Note: the PDK is modified. The flow below ran on ASAP7 with modified .lib files, in which the cells' delays, pin capacitances and power were randomly rescaled. The results are therefore not those of the original ASAP7. The other PDK files (.lef, .gds, wire RC) are unchanged.

File: config.mk
export PLATFORM = asap7
export DESIGN_NAME = ccc_clkdiv_gen
export DESIGN_NICKNAME = d
export VERILOG_FILES = /design/src/rtl/ccc_clkdiv_gen.sv
export SDC_FILE = /design/constraint.sdc
export NUM_CORES = 1
export LEC_CHECK = 0
export BUFFER_PORTS_ARGS = -buffer_cell BUFx2_ASAP7_75t_R
export CORE_ASPECT_RATIO = 0.8
export CORE_MARGIN = 1
export CORE_UTILIZATION = 45
export CORNER = WC
export CTS_CLUSTER_SIZE = 30
export DETAILED_ROUTE_END_ITERATION = 7
export PLACE_DENSITY = 0.65
export SLEW_MARGIN = 25
export SYNTH_ARGS = -nofsm -noshare
export SYNTH_HDL_FRONTEND = slang
export SYNTH_SLANG_ARGS = --single-unit
export TNS_END_PERCENT = 50
export WC_NLDM_LIB_FILES = /design/modified/asap7sc7p5t_AO_RVT_SS_nldm_211120.lib /design/modified/asap7sc7p5t_INVBUF_RVT_SS_nldm_220122.lib /design/modified/asap7sc7p5t_OA_RVT_SS_nldm_211120.lib /design/modified/asap7sc7p5t_SIMPLE_RVT_SS_nldm_211120.lib /design/modified/asap7sc7p5t_SEQ_RVT_SS_nldm_220123.lib
File: constraint.sdc
# times in ps, capacitances in fF
create_clock -name CLK -period 620 [get_ports CLK]
set_clock_uncertainty 20 [all_clocks]
set_input_delay 124 -clock CLK [delete_from_list [all_inputs] [get_ports CLK]]
set_output_delay 124 -clock CLK [all_outputs]
set_load 2 [all_outputs]
File: src/rtl/ccc_clkdiv_gen.sv
// ccc_clkdiv_gen: NUM_CH runtime-programmable clock-enable / divided-clock channels on the
// fabric clock, with a shadowed reconfiguration applied at the channel-0 period boundary.
module ccc_clkdiv_gen #(
  parameter int unsigned NUM_CH      = 3,
  parameter int unsigned DIV_W       = 5,
  parameter int unsigned RST_DIV     = 3,
  parameter int unsigned LOCK_CYCLES = 16
) (
  input  logic                    CLK,
  input  logic                    RST,
  input  logic                    ENABLE,
  input  logic                    CFG_VALID,
  output logic                    CFG_READY,
  input  logic [NUM_CH*DIV_W-1:0] CFG_DIV,
  input  logic [NUM_CH-1:0]       CFG_BYPASS,
  output logic [NUM_CH-1:0]       CE,
  output logic [NUM_CH-1:0]       DIVOUT,
  output logic                    LOCK
);

  localparam int unsigned LCW = (LOCK_CYCLES > 1) ? $clog2(LOCK_CYCLES) : 1;

  typedef enum logic [1:0] {
    S_LOCKING,
    S_LOCKED,
    S_PENDING
  } state_t;

  state_t            state_q, state_d;
  logic [DIV_W-1:0]  cnt_q     [NUM_CH];
  logic [DIV_W-1:0]  div_act_q [NUM_CH];
  logic [DIV_W-1:0]  div_shd_q [NUM_CH];
  logic [NUM_CH-1:0] byp_act_q, byp_shd_q;
  logic [NUM_CH-1:0] ce_q, divout_q, term;
  logic [LCW-1:0]    lock_cnt_q;
  logic              lock_q;
  logic              accept, apply, lock_hit;

  always_comb begin
    term = '0;
    for (int unsigned i = 0; i < NUM_CH; i++) begin
      term[i] = (cnt_q[i] == div_act_q[i]) | byp_act_q[i];
    end
  end

  // Ready is simply "no configuration waiting in the shadow".
  assign CFG_READY = (state_q != S_PENDING);
  assign accept    = CFG_VALID & CFG_READY;
  assign apply     = (state_q == S_PENDING) & (~ENABLE | term[0]);
  assign lock_hit  = (lock_cnt_q == LCW'(LOCK_CYCLES - 1));

  always_ff @(posedge CLK) begin
    if (RST) begin
      state_q <= S_LOCKING;
    end else begin
      state_q <= state_d;
    end
  end

  always_comb begin
    state_d = state_q;
    if (accept) begin
      state_d = S_PENDING;
    end else if (apply || !ENABLE) begin
      state_d = S_LOCKING;
    end else if ((state_q == S_LOCKING) && lock_hit) begin
      state_d = S_LOCKED;
    end
  end

  always_ff @(posedge CLK) begin
    if (RST) begin
      for (int unsigned i = 0; i < NUM_CH; i++) begin
        cnt_q[i]     <= '0;
        div_act_q[i] <= DIV_W'(RST_DIV);
        div_shd_q[i] <= DIV_W'(RST_DIV);
      end
      byp_act_q  <= '0;
      byp_shd_q  <= '0;
      ce_q       <= '0;
      divout_q   <= '0;
      lock_cnt_q <= '0;
      lock_q     <= 1'b0;
    end else begin
      if (accept) begin
        for (int unsigned i = 0; i < NUM_CH; i++) begin
          div_shd_q[i] <= CFG_DIV[i*DIV_W +: DIV_W];
        end
        byp_shd_q <= CFG_BYPASS;
      end
      if (apply) begin
        div_act_q <= div_shd_q;
        byp_act_q <= byp_shd_q;
      end
      // Apply and ENABLE low share one restart path so all channels stay phase-aligned.
      if (apply || !ENABLE) begin
        for (int unsigned i = 0; i < NUM_CH; i++) begin
          cnt_q[i] <= '0;
        end
        ce_q       <= '0;
        divout_q   <= '0;
        lock_cnt_q <= '0;
        lock_q     <= 1'b0;
      end else begin
        for (int unsigned i = 0; i < NUM_CH; i++) begin
          cnt_q[i] <= term[i] ? '0 : cnt_q[i] + DIV_W'(1);
        end
        ce_q     <= term;
        divout_q <= divout_q ^ term;
        if (!lock_hit) begin
          lock_cnt_q <= lock_cnt_q + LCW'(1);
        end
        lock_q <= lock_q | lock_hit;
      end
    end
  end

  assign CE     = ce_q;
  assign DIVOUT = divout_q;
  assign LOCK   = lock_q;

endmodule

File: asap7_excerpts/config.mk
# Excerpt of asap7/config.mk
# A value set with ?= is a default, which the design's own settings replace.
export DONT_USE_CELLS          = *x1p*_ASAP7* *xp*_ASAP7*
export DONT_USE_CELLS          += SDF* ICG*
export MIN_ROUTING_LAYER       ?= M2
export MIN_CLK_ROUTING_LAYER   ?= M4
export MAX_ROUTING_LAYER       ?= M7
File: asap7_excerpts/tech.lef
# Excerpt of asap7/lef/asap7_tech_1x_201209.lef
LAYER M1
  TYPE ROUTING ;
  DIRECTION VERTICAL ;
  PITCH 0.036 ;
  WIDTH 0.018 ;
END M1
LAYER M2
  TYPE ROUTING ;
  DIRECTION HORIZONTAL ;
  WIDTH 0.018 ;
  PITCH 0.045 0.036 ;
END M2
LAYER M3
  TYPE ROUTING ;
  DIRECTION VERTICAL ;
  PITCH 0.036 ;
  WIDTH 0.018 ;
END M3
LAYER M4
  TYPE ROUTING ;
  DIRECTION HORIZONTAL ;
  PITCH 0.048 ;
  WIDTH 0.024 ;
END M4
LAYER M5
  TYPE ROUTING ;
  DIRECTION VERTICAL ;
  PITCH 0.048 ;
  WIDTH 0.024 ;
END M5
LAYER M6
  TYPE ROUTING ;
  DIRECTION HORIZONTAL ;
  PITCH 0.064 ;
  WIDTH 0.032 ;
END M6
LAYER M7
  TYPE ROUTING ;
  DIRECTION VERTICAL ;
  PITCH 0.064 ;
  WIDTH 0.032 ;
  TYPE ROUTING ;
  DIRECTION VERTICAL ;
END M7
# Excerpt of asap7/lef/asap7sc7p5t_28_R_1x_220121a.lef
SITE asap7sc7p5t
  CLASS CORE ;
  SIZE 0.054 BY 0.270 ;
END asap7sc7p5t
File: asap7_excerpts/setRC.tcl
# Excerpt of asap7/setRC.tcl
# kohm/um and fF/um, for estimates until the routed wires are extracted.
set_layer_rc -layer M2 -resistance 4.62311E-02 -capacitance 1.84542E-01
set_layer_rc -layer M3 -resistance 3.63251E-02 -capacitance 1.53955E-01
set_layer_rc -layer M4 -resistance 2.03083E-02 -capacitance 1.89434E-01
set_layer_rc -layer M5 -resistance 1.93005E-02 -capacitance 1.71593E-01
set_layer_rc -layer M6 -resistance 1.18619E-02 -capacitance 1.76146E-01
set_layer_rc -layer M7 -resistance 1.25311E-02 -capacitance 1.47030E-01
set_wire_rc -signal -resistance 3.23151E-02 -capacitance 1.73323E-01
set_wire_rc -clock -resistance 5.13971E-02 -capacitance 1.44549E-01
File: asap7_excerpts/modified/cells.lib
/* Modified .lib (not the original ASAP7 values) */
/* An excerpt, not the whole library; the values are the modified ones that the flow read. It holds,
   for a selection of cell families, the type with the most total area after synthesis of run 1.
   Some cells of the worst setup path after layout of run 1 are included. Delay tables are given for
   some arcs of that path, cut to the rows and columns near its slews and loads. Further tables are
   examples, with their first few index points only. All files have the units and conditions of the
   first. Other cells, attributes and tables are omitted. */
/* /design/modified/asap7sc7p5t_AO_RVT_SS_nldm_211120.lib (modified) */
library (asap7sc7p5t_AO_RVT_SS_nldm_211120) {
  delay_model : table_lookup;
  capacitive_load_unit (1,ff);
  leakage_power_unit : "1pW";
  time_unit : "1ps";
  voltage_unit : "1V";
  input_threshold_pct_fall : 50;
  input_threshold_pct_rise : 50;
  nom_voltage : 0.63;
  output_threshold_pct_fall : 50;
  output_threshold_pct_rise : 50;
  slew_lower_threshold_pct_fall : 10;
  slew_lower_threshold_pct_rise : 10;
  slew_upper_threshold_pct_fall : 90;
  slew_upper_threshold_pct_rise : 90;
  lu_table_template (delay_template_7x7_x1) {
    variable_1 : input_net_transition;
    variable_2 : total_output_net_capacitance;
  }
  cell (AOI211x1_ASAP7_75t_R) {
    area : 0.17496;
    leakage_power () {
      value : 795.782;
    }
    pin (Y) {
      direction : output;
      function : "(!A1 * !B * !C) + (!A2 * !B * !C)";
      timing () {
        related_pin : "A1";
        timing_sense : negative_unate;
        timing_type : combinational;
        cell_rise (delay_template_7x7_x1) {
          index_1 ("5, 10");
          index_2 ("0.72, 1.44");
          values ( \
            "15.1228, 20.4029", \
            "16.1946, 21.4789" \
          );
        }
      }
    }
    pin (A1) {
      direction : input;
      capacitance : 0.524904;
    }
    pin (A2) {
      direction : input;
      capacitance : 0.581575;
    }
    pin (B) {
      direction : input;
      capacitance : 0.56588;
    }
    pin (C) {
      direction : input;
      capacitance : 0.624042;
    }
  }
}
/* /design/modified/asap7sc7p5t_INVBUF_RVT_SS_nldm_220122.lib (modified) */
library (asap7sc7p5t_INVBUF_RVT_SS_nldm_211120) {
  lu_table_template (delay_template_7x7_x1) {
    variable_1 : input_net_transition;
    variable_2 : total_output_net_capacitance;
  }
  power_lut_template (power_template_7x7_x1) {
    variable_1 : input_transition_time;
    variable_2 : total_output_net_capacitance;
  }
  cell (BUFx2_ASAP7_75t_R) {
    area : 0.0729;
    leakage_power () {
      value : 1471;
    }
    pin (Y) {
      direction : output;
      function : "A";
      timing () {
        related_pin : "A";
        timing_sense : positive_unate;
        timing_type : combinational;
        cell_fall (delay_template_7x7_x1) {
          index_1 ("40, 80");
          index_2 ("1.44, 2.88");
          values ( \
            "54.3853, 60.7179", \
            "69.4771, 76.2294" \
          );
        }
      }
      internal_power () {
        related_pin : "A";
        rise_power (power_template_7x7_x1) {
          index_1 ("5, 10, 20");
          index_2 ("1.44, 2.88");
          values ( \
            "0.175276, 0.183259", \
            "0.172852, 0.180568", \
            "0.167521, 0.17406" \
          );
        }
      }
    }
    pin (A) {
      direction : input;
      capacitance : 0.5065;
    }
  }
  cell (INVx1_ASAP7_75t_R) {
    area : 0.04374;
    leakage_power () {
      value : 629.371;
    }
    pin (Y) {
      direction : output;
      function : "!A";
      timing () {
        related_pin : "A";
        timing_sense : negative_unate;
        timing_type : combinational;
        cell_rise (delay_template_7x7_x1) {
          index_1 ("10, 20, 40");
          index_2 ("0.72, 1.44");
          values ( \
            "12.0567, 16.9179", \
            "15.6663, 20.6297", \
            "20.7727, 27.631" \
          );
        }
      }
    }
    pin (A) {
      direction : input;
      capacitance : 0.410924;
    }
  }
}
/* /design/modified/asap7sc7p5t_OA_RVT_SS_nldm_211120.lib (modified) */
library (asap7sc7p5t_OA_RVT_SS_nldm_211120) {
  lu_table_template (delay_template_7x7_x1) {
    variable_1 : input_net_transition;
    variable_2 : total_output_net_capacitance;
  }
  cell (OA211x2_ASAP7_75t_R) {
    area : 0.11664;
    leakage_power () {
      value : 1728.43;
    }
    pin (Y) {
      direction : output;
      function : "(A1 * B * C) + (A2 * B * C)";
      timing () {
        related_pin : "A1";
        timing_sense : positive_unate;
        timing_type : combinational;
        cell_rise (delay_template_7x7_x1) {
          index_1 ("5, 10");
          index_2 ("1.44, 2.88");
          values ( \
            "43.509, 51.0122", \
            "45.1046, 52.5894" \
          );
        }
      }
    }
    pin (A1) {
      direction : input;
      capacitance : 0.330338;
    }
    pin (A2) {
      direction : input;
      capacitance : 0.351424;
    }
    pin (B) {
      direction : input;
      capacitance : 0.266408;
    }
    pin (C) {
      direction : input;
      capacitance : 0.273864;
    }
  }
}
/* /design/modified/asap7sc7p5t_SIMPLE_RVT_SS_nldm_211120.lib (modified) */
library (asap7sc7p5t_SIMPLE_RVT_SS_nldm_211120) {
  lu_table_template (delay_template_7x7_x1) {
    variable_1 : input_net_transition;
    variable_2 : total_output_net_capacitance;
  }
  power_lut_template (power_template_7x7_x1) {
    variable_1 : input_transition_time;
    variable_2 : total_output_net_capacitance;
  }
  cell (AND2x2_ASAP7_75t_R) {
    area : 0.08748;
    pin (Y) {
      direction : output;
      function : "(A * B)";
      timing () {
        related_pin : "A";
        timing_sense : positive_unate;
        timing_type : combinational;
        cell_rise (delay_template_7x7_x1) {
          index_1 ("20, 40");
          index_2 ("11.52, 23.04");
          values ( \
            "90.3498, 140.427", \
            "96.9617, 147.039" \
          );
        }
      }
    }
    pin (A) {
      direction : input;
      capacitance : 0.299822;
    }
    pin (B) {
      direction : input;
      capacitance : 0.32856;
    }
  }
  cell (AND3x1_ASAP7_75t_R) {
    area : 0.08748;
    leakage_power () {
      value : 1085.62;
    }
    pin (Y) {
      direction : output;
      function : "(A * B * C)";
    }
    pin (A) {
      direction : input;
      capacitance : 0.367608;
    }
    pin (B) {
      direction : input;
      capacitance : 0.342459;
    }
    pin (C) {
      direction : input;
      capacitance : 0.34193;
    }
  }
  cell (NAND2x1_ASAP7_75t_R) {
    area : 0.08748;
    leakage_power () {
      value : 897.512;
    }
    pin (Y) {
      direction : output;
      function : "(!A) + (!B)";
      timing () {
        related_pin : "A";
        timing_sense : negative_unate;
        timing_type : combinational;
        cell_rise (delay_template_7x7_x1) {
          index_1 ("5, 10");
          index_2 ("0.72, 1.44");
          values ( \
            "12.9827, 17.0994", \
            "14.4088, 18.5608" \
          );
        }
      }
      internal_power () {
        related_pin : "B";
        rise_power (power_template_7x7_x1) {
          index_1 ("5, 10, 20");
          index_2 ("0.72, 1.44, 2.88");
          values ( \
            "0.116125, 0.119758, 0.1224", \
            "0.111356, 0.115904, 0.119054", \
            "0.107653, 0.110106, 0.114698" \
          );
        }
      }
    }
    pin (A) {
      direction : input;
      capacitance : 0.878654;
    }
    pin (B) {
      direction : input;
      capacitance : 0.878222;
    }
  }
  cell (NOR2x1_ASAP7_75t_R) {
    area : 0.08748;
    leakage_power () {
      value : 784.467;
    }
    pin (Y) {
      direction : output;
      function : "(!A * !B)";
      timing () {
        related_pin : "A";
        timing_sense : negative_unate;
        timing_type : combinational;
        cell_rise (delay_template_7x7_x1) {
          index_1 ("5, 10, 20");
          index_2 ("0.72, 1.44, 2.88");
          values ( \
            "17.2914, 23.0576, 34.4639", \
            "19.3152, 25.1241, 36.5774", \
            "22.8187, 28.671, 40.194" \
          );
        }
      }
    }
    pin (A) {
      direction : input;
      capacitance : 0.874391;
    }
    pin (B) {
      direction : input;
      capacitance : 0.888758;
    }
  }
  cell (OR2x2_ASAP7_75t_R) {
    area : 0.08748;
    leakage_power () {
      value : 1781.12;
    }
    pin (Y) {
      direction : output;
      function : "(A) + (B)";
      timing () {
        related_pin : "A";
        timing_sense : positive_unate;
        timing_type : combinational;
        cell_rise (delay_template_7x7_x1) {
          index_1 ("5, 10, 20");
          index_2 ("1.44, 2.88, 5.76");
          values ( \
            "19.8785, 23.922, 31.2403", \
            "21.3135, 25.3531, 32.6945", \
            "24.0325, 28.0617, 35.3854" \
          );
        }
      }
    }
    pin (A) {
      direction : input;
      capacitance : 0.373697;
    }
    pin (B) {
      direction : input;
      capacitance : 0.384589;
    }
  }
  cell (XOR2x2_ASAP7_75t_R) {
    area : 0.16038;
    leakage_power () {
      value : 2238.24;
    }
    pin (Y) {
      direction : output;
      function : "(A * !B) + (!A * B)";
      timing () {
        related_pin : "A";
        timing_sense : positive_unate;
        timing_type : combinational;
        when : "!B";
        cell_rise (delay_template_7x7_x1) {
          index_1 ("5, 10, 20");
          index_2 ("1.44, 2.88, 5.76");
          values ( \
            "32.7206, 38.7684, 49.1889", \
            "34.1634, 40.1983, 50.6114", \
            "36.6488, 42.6835, 53.0798" \
          );
        }
      }
    }
    pin (A) {
      direction : input;
      capacitance : 0.720167;
    }
    pin (B) {
      direction : input;
      capacitance : 0.765983;
    }
  }
}
/* /design/modified/asap7sc7p5t_SEQ_RVT_SS_nldm_220123.lib (modified) */
library (asap7sc7p5t_SEQ_RVT_SS_nldm_220123) {
  lu_table_template (delay_template_7x7) {
    variable_1 : input_net_transition;
    variable_2 : total_output_net_capacitance;
  }
  power_lut_template (passive_power_template_7x1) {
    variable_1 : input_transition_time;
  }
  cell (DFFHQNx1_ASAP7_75t_R) {
    area : 0.2916;
    leakage_power () {
      value : 1983.39;
    }
    pin (QN) {
      direction : output;
      function : "IQN";
      timing () {
        related_pin : "CLK";
        timing_sense : non_unate;
        timing_type : rising_edge;
        cell_fall (delay_template_7x7) {
          index_1 ("10, 20, 40");
          index_2 ("1.44, 2.88");
          values ( \
            "64.8293, 75.5639", \
            "67.7967, 78.5235", \
            "73.3953, 84.1246" \
          );
        }
      }
    }
    pin (CLK) {
      direction : input;
      capacitance : 0.312647;
      internal_power () {
        when : "(!D * !QN)";
        fall_power (passive_power_template_7x1) {
          index_1 ("5, 10");
          values ( \
            "0.356529, 0.354867" \
          );
        }
      }
    }
    pin (D) {
      direction : input;
      capacitance : 0.367308;
    }
    ff (IQN,IQNN) {
      clocked_on : "CLK";
      next_state : "!D";
    }
  }
}
(results with the modified .lib)
# After elaboration in Yosys (flattened, before gate mapping)
# Memory sizes are Yosys's and may differ from the RTL's.
# Index checks and enable logic that the tools add are counted.
# op_classes
mux,20
n_eq_ne,6
n_addsub,4
bitwise,15
reduce_logical,7
# op_table
operator,count
two-way mux 5 bit,9
"adder 5 x 1 -> 5 bit, second input constant",3
equality test 5 bit,3
OR 1 bit,11
two-way mux 1 bit,8
two-way mux 2 bit,3
"adder 4 x 1 -> 4 bit, second input constant",1
"equality test 4 bit, second input constant",1
nonzero test 3 bit,1
OR reduction 3 bit,1
XOR 3 bit,1
bitwise AND 1 bit,2
"equality test 2 bit, second input constant",1
zero test 2 bit,1
"inequality test 2 bit, second input constant",1
OR reduction 2 bit,1
logical AND 1 bit,1
zero test 1 bit,1
logical OR 1 bit,1
NOT 1 bit,1
# totals
output_inout_bits,8
memories,1
ff_bits,49
ramBits,15
# mem_list
memory,depth,word_bits,rd,rd_clocked_by_memory_dff,write_ports,line_no,source
cnt_q,3,5,3,0,3,30,logic [DIV_W-1:0] cnt_q [NUM_CH];

# Depth between registers and ports, before layout
# Gate-level depths: netlist of run 1.
# logic_depth
depth_word,10
depth_mapped,8
ltp_nobuf,5

# Least setup slack after synthesis of run 1
# OpenSTA, ideal clock, no wires.
# synth_timing
path_kind,input to register
from,in CFG_VALID
to,reg state_q[1]
slack_ps,168.6
arrival_ps,408.2
stages,7
t_required_ps,576.8
path_buffers,3
cell_sequence,INVx1 > AO21x1 > BUFx2 > BUFx2 > OAI21x1 > AND3x1 > BUFx2
# synth_between
elab_chain_cells,2
# synth_rtl
item,line_no,source
from (decl),12,"input logic CFG_VALID,"
bitwise AND 1 bit (*),48,assign accept = CFG_VALID & CFG_READY;
nonzero test 3 bit (no source line) / two-way mux 2 bit (equally long branches),-,
to (signal assigned),56,state_q <= state_d;
to (decl),29,"state_t state_q, state_d;"
# Every way passes the cells marked *; elsewhere a longest branch is shown, timed or not.
# A chain may end at the register's enable or synchronous reset.

# Final worst setup path of run 1
# layout_timing
from,reg state_q[1]
to,out CFG_READY
# layout_between
elab_chain_cells,1
# layout_rtl
item,line_no,source
inequality test 2 bit,47,assign CFG_READY = (state_q != S_PENDING);
to (decl),13,"output logic CFG_READY,"
# Every way passes these cells.

# Cells and area after synthesis of run 1, for the excerpt's cell types
# synth_cells_by_type
cell,count,total_area_um2
DFFHQNx1,64,18.662
BUFx2,42,3.062
NAND2x1,26,2.274
XOR2x2,13,2.085
AND3x1,22,1.925
AOI211x1,11,1.925
OA211x2,14,1.633
AND2x2,14,1.225
INVx1,18,0.787
OR2x2,9,0.787
NOR2x1,3,0.262
other types (15),68,7.757
total,304,42.384

# Cell delays on the worst setup path of the routed design of run 1
# Loads are pin plus wire capacitance. Wire resistance can move a delay away from a plain table lookup.
# layout_launch
path_kind,register to output
launch_clk_at_ps,121.2
# layout_arcs
cell,pins,edges,input_wire_delay_ps,input_transition_ps,load_fF,cell_delay_ps,out_arrival_ps
DFFHQNx1,CLK->QN,rise->fall,0.0,35.0,1.82,74.7,195.9
INVx1,A->Y,fall->rise,0.2,36.7,0.84,21.0,217.0
AND2x2,A->Y,rise->rise,0.0,23.9,12.51,94.7,311.7
INVx1,A->Y,rise->fall,1.9,135.1,1.30,39.4,353.0
BUFx2,A->Y,fall->fall,0.1,43.7,2.17,58.9,412.1
# layout_capture
arrival_ps,412.3
t_required_ps,476.0
slack_ps,63.7

(results with the modified .lib)
==> out/metrics.cfg, run 1 <==
[placed_design]
globalplace.congestion=0.5188
dp_hpwl_um=418.5
portBuffers=29

[cells_and_area]
drive_gt1_share_pct=36.09
post-route-util_pct=48.66
syn2layout_area_growth_pct=3.784
final_cell_mix=DFFHQNx1 (64), BUFx2 (34), NAND2x1 (26)
antenna_cells=0
final_nets=320
layout_commonest_cell=DFFHQNx1

[clocking]
h-tree-depth=3
clock_sinks=64
ctsLongestPathBuffers=2
cts_root_buf=BUFx4
numCtsBuffers=9
cts.hold.buffers_added=0
ctsResizeCount=0
clk_pin_slew_ps=35
cts_tree=built
cts_setup_buffers=0
clk_latency_ps=123

[yosys]
synth_largest_area_cell=DFFHQNx1
syn-cell-area_um2=42.38
synthXorXnorAreaFrac_pct=8.394
yosysWarnings=1
synth.distinct_cells=26
synth_adder_area_share_pct=0
synthSimpleGateAreaFrac_pct=19.44
ys_ff_latch=64
synth_compound_area_share_pct=16.65
syn_inst=304
synth_comb_area_leader=simple AND/OR/NAND/NOR gates
ys_seq_area_share_pct=44.03
netlist_top_cells_area=DFFHQNx1 (44%), BUFx2 (7.2%), NAND2x1 (5.4%)
syn_avg_cell_area_um2=0.1394
yosysTopAreaCellShare_pct=44.03
syn_nets=326

[floorplan]
die_w_um=12.85
fp-row-count=31
core_um2=90.40
dieArea_um2=137.2
ioPinCount=30
die_y_um=10.68
floorplan.initialDensity_pct=46.89

[min_path]
hp-start=CFG_VALID
hold_path.class=input pin to register
min_to=state_q[0]
holdPathStages=3

[grt]
first_global_vias=2251
grt_max_degree=33
grt_first_pass_wirelength_um=1018
grt-ovfl-total=0
grt_use_total_pct=5.916

[setup_path]
end_kind=output pin
r2r_cells=6
required_ps=476
cp_max_fo=23
crit_path_frequent_cell=INVx1
startpoint_type=register
crit_chain=INVx1 -> AND2x2 -> INVx1 -> BUFx2
reg2reg_slack_ps=190
critPathLaunch=state_q[1]
critPathMaxStageDelay_ps=95
critPathSlowestCell=AND2x2
setup.worst_path.class=register to output pin
timing.rr.end=div_act_q[6]
critPathArrivalTime_ps=412
worstReg2RegStart=cnt_q[0][0]

[sta]
hold_viol=0
setup_viol=0
rsz0062_at_grt=no
final.period_utilization_pct=89.72
tns_ps=0
worstMarginPinSlew_ps=154.2
final-max-slew-violation-count=0
slew_headroom_pct=51.80
fmax_mhz=1798
min_period_ps=556.3

[drt]
drt_iter0_drc=48
final_antenna_net_count=0
dr.pass1.iters=3
route.detailed.drc=0
wl_per_cell_um=1.659
routed_via_density=6.283
routed_wl_um=604
num_vias=2287

[run]
drv_cap=0

[power_and_ir_drop]
irDropWorstVdd_uv=1647
leakage_nw=358.3
p_per_area_nw_per_um2=3726

[status]
status=complete, no violations

[critical path: cells and delay by family, from the launching register on]
family	cells	cell delay (ps)
buffers and inverters	3	119
and+or+nand+nor	1	95
DFF	1	75
[where the power goes]
| group | internal (mW) | switching [mW] |
|---|---|---|
| sequential | 0.0805 | 0.00321 |
| clock | 0.0328 | 0.0262 |
| combinational | 0.0120 | 0.00882 |
[synthesized netlist by cell type]
cell / count
AOI21x1: 9
OAI21x1: 5
INVx1: 18
BUFx6f: 1
XOR2x2: 13
BUFx12f: 1
OA21x2: 3
OAI22x1: 1
DFFHQNx1: 64
NOR2x1: 3
OA31x2: 1
NAND2x1: 26
AND3x1: 22
OA211x2: 14
BUFx2: 42
AND4x1: 11
OR5x1: 1
AO221x1: 1
OR3x1: 6
AO21x1: 12
AND2x2: 14
XNOR2x2: 7
XNOR2x1: 2
OR2x2: 9
BUFx3: 7
AOI211x1: 11
[cell families (layout without fill, tap and decap cells)]
family | count (synthesis) | in the layout
AO/OA/AOI/OAI | 57 | 57
flip-flops | 64 | 64
XOR/XNOR | 22 | 22
AND/OR/NAND/NOR | 92 | 92
buffers and inverters | 69 | 67
[routing by layer]
metal | track usage [%] | up-vias | routed length [um]
M1 | - | 969 | -
M2 | 14.17 | 1203 | 276
M3 | 9.856 | 90 | 258
M4 | 2.939 | 25 | 44
M5 | 2.343 | 0 | 25
M6 | 0 | 0 | 0
M7 | 0 | - | 0
[worst max path at each step]
stage                        end  slack (ps)  depth (start not counted)
floorplan             state_q[1]         169                          7
global placement    div_shd_q[0]         135                          6
detailed placement  div_act_q[2]         185                          6
CTS                    CFG_READY          63                          4
global route           CFG_READY          40                          4
finish                 CFG_READY          64                          4
[metrics by stage]
stage	total power [mW]	hold WS (ps)	worst slack [ps]	area (um^2)	cells
2_1_floorplan	0.1081	38.74	168.6	42.38	304
3_3_place_gp	0.1081	40.14	135.2	42.59	349
3_5_place_dp	0.1081	41.11	185.3	42.60	349
4_1_cts	0.1649	25.53	62.98	43.99	364
5_1_grt	0.1692	23.55	40.30	43.99	364
6_report	0.1639	28.71	63.74	43.99	364
[registers in the layout, indices dropped and copies added (netlist names)]
register    count
byp_act_q       3
state_q         2
div_shd_q      15
lock_cnt_q      4
LOCK            1
cnt_q          15
div_act_q      15
DIVOUT          3
byp_shd_q       3
CE              3
[final cells by class]
| cell class | count | area, um^2 |
|---|---|---|
| Fill cell | 453 | 46.41 |
| Multi-Input combinational cell | 171 | 18.87 |
| Sequential cell | 64 | 18.66 |
| Timing Repair Buffer | 34 | 2.479 |
| Tap cell | 62 | 1.808 |
| Clock buffer | 11 | 1.152 |
| Inverter | 18 | 0.7873 |
| Clock inverter | 4 | 0.2333 |
(Power assumes the default switching activity.)
==> run 2, diff against run 1 <==
- CORE_UTILIZATION: 45 -> 60
- PLACE_DENSITY: 0.65 -> 0.82
(results with the modified .lib)
==> run 2 against run 1 <==
Maximum frequency is 2.7% lower. Sequential share of layout area increased by 0.27 points. Critical path depth did not move. Final cell count shrank 1.9%. Clock-buffer cell count rose by 1. Hold slack worse by 12 ps. Sequential cell count did not move. Critical path type unchanged. Setup slack lost 15 ps. First-iteration DRC count grew 40%. Combinational power barely moved. Core utilization increased by 16 points.
==> out/metrics.cfg, run 2 (synthesized netlist as in run 1, its figures left out) <==
[clocking]
cts_root_buf=BUFx2
cts_setup_buffers=0
cts.hold.buffers_added=0
clk_latency_ps=131
ctsResizeCount=0
clk_pin_slew_ps=57
ctsLongestPathBuffers=2
cts_tree=built
h-tree-depth=3
clock_sinks=64
numCtsBuffers=9

[min_path]
holdPathStages=3
hold_path.class=input pin to register

[cells_and_area]
layout_commonest_cell=DFFHQNx1
drive_gt1_share_pct=36.30
final_nets=320
antenna_cells=0
reg_top3=cnt_q x15, div_act_q x15, div_shd_q x15
syn2layout_area_growth_pct=3.130
final_cell_mix=DFFHQNx1 (64), BUFx2 (42), NAND2x1 (26)

[setup_path]
cp_top_family=buffers and inverters
critPathBufInv=3
required_ps=476
crit_chain=INVx1 -> AND2x2 -> INVx1 -> BUFx2
cp_max_fo=23
timing.rr.end=div_act_q[12]
crit_cells=4
critPathLaunch=state_q[1]
setup.worst_path.class=register to output pin
cp-endpoint=CFG_READY
worstReg2RegStart=cnt_q[0][0]
startpoint_type=register
critPathSlowestCell=AND2x2
crit_path_frequent_cell=INVx1
end_kind=output pin
critPathMaxStageDelay_ps=94
critPathArrivalTime_ps=427
r2r_cells=6
reg2reg_slack_ps=181

[sta]
slew_headroom_pct=42.50
tns_ps=0
final-max-slew-violation-count=0
final.period_utilization_pct=92.17
fmax_mhz=1750
rsz0062_at_grt=no
worstMarginPinSlew_ps=184.0
hold_viol=0
whs_ps=17.21
min_period_ps=571.5
timing.final.ws_setup_ps=48.53
setup_viol=0

[floorplan]
die_w_um=11.40
floorplan.initialDensity_pct=62.24
die_y_um=9.517
dieArea_um2=108.5
ioPinCount=30
fp-row-count=27
core_um2=68.10

[grt]
grt_use_total_pct=7.499
grt_util_m2_pct=17.41
grt_use_m3_pct=13.25
grt-ovfl-total=0
grt_first_pass_wirelength_um=1014
first_global_vias=2270
grt_most_used_layer=M2
grt.m4_usage_pct=3.853
grt_max_degree=27

[drt]
dr.pass1.iters=2
final_antenna_net_count=0
drt_iter0_drc=67
wl_per_cell_um=1.689
routed_via_density=6.723
route.detailed.drc=0
routed_wl_um=603
num_vias=2400

[power_and_ir_drop]
p_per_area_nw_per_um2=3598
irDropWorstVdd_uv=1075
leakage_nw=357.2
power.total_mw=0.1573

[placed_design]
globalplace.congestion=0.5209
portBuffers=29
dpl_worst_slack_ps=156.1
dp_hpwl_um=422.7

[run]
drv_cap=0

[status]
status=complete, no violations

## run 2: report_power, final
part	total, mW	leakage, nW	switching (mW)	internal, mW
Combinational	0.0214	230	0.00901	0.0122
Sequential	0.0837	112	0.00327	0.0804
Clock	0.0521	14.8	0.0277	0.0244
Total	0.157	357	0.0400	0.117
## run 2: worst min-delay path by stage
stage,from,to
floorplan,lock_cnt_q[3],lock_cnt_q[3]
global placement,lock_cnt_q[3],lock_cnt_q[3]
detailed placement,byp_act_q[2],byp_act_q[2]
CTS,CFG_VALID,state_q[0]
global route,CFG_VALID,state_q[0]
finish,CFG_VALID,state_q[0]
## run 2: final cells by class
| cell class | count | area [um^2] |
|---|---|---|
| inverter | 18 | 0.7873 |
| multi-input combinational | 171 | 18.85 |
| timing repair buffer | 34 | 2.552 |
| tap | 54 | 1.575 |
| sequential | 64 | 18.66 |
| clock buffer | 12 | 0.9769 |
| clock inverter | 4 | 0.3062 |
| fill | 363 | 24.39 |
## run 2: metal layers
metal | wire [um] | vias to the layer above | part of all wire, %
M7 | 0 | - | 0
M6 | 0 | 0 | 0
M5 | 20 | 0 | 3.3
M4 | 45 | 28 | 7.5
M3 | 284 | 93 | 47
M2 | 253 | 1309 | 42
M1 | - | 970 | -
## run 2: through the flow
step | instance area (um^2) | std cells | utilization (%)
6_report | 43.71 | 357 | 64.18
5_1_grt | 43.71 | 357 | 64.18
4_1_cts | 43.71 | 357 | 64.18
3_5_place_dp | 42.43 | 341 | 62.30
3_3_place_gp | 42.43 | 341 | 62.30
2_1_floorplan | 42.38 | 304 | -
## run 2: worst register-to-register path: stages, from the launching register on
cell      delay [ps]
DFFHQNx1          92
XNOR2x1           40
AND4x1            70
AO21x1            32
NAND2x1           56
BUFx2             88
AOI211x1          19
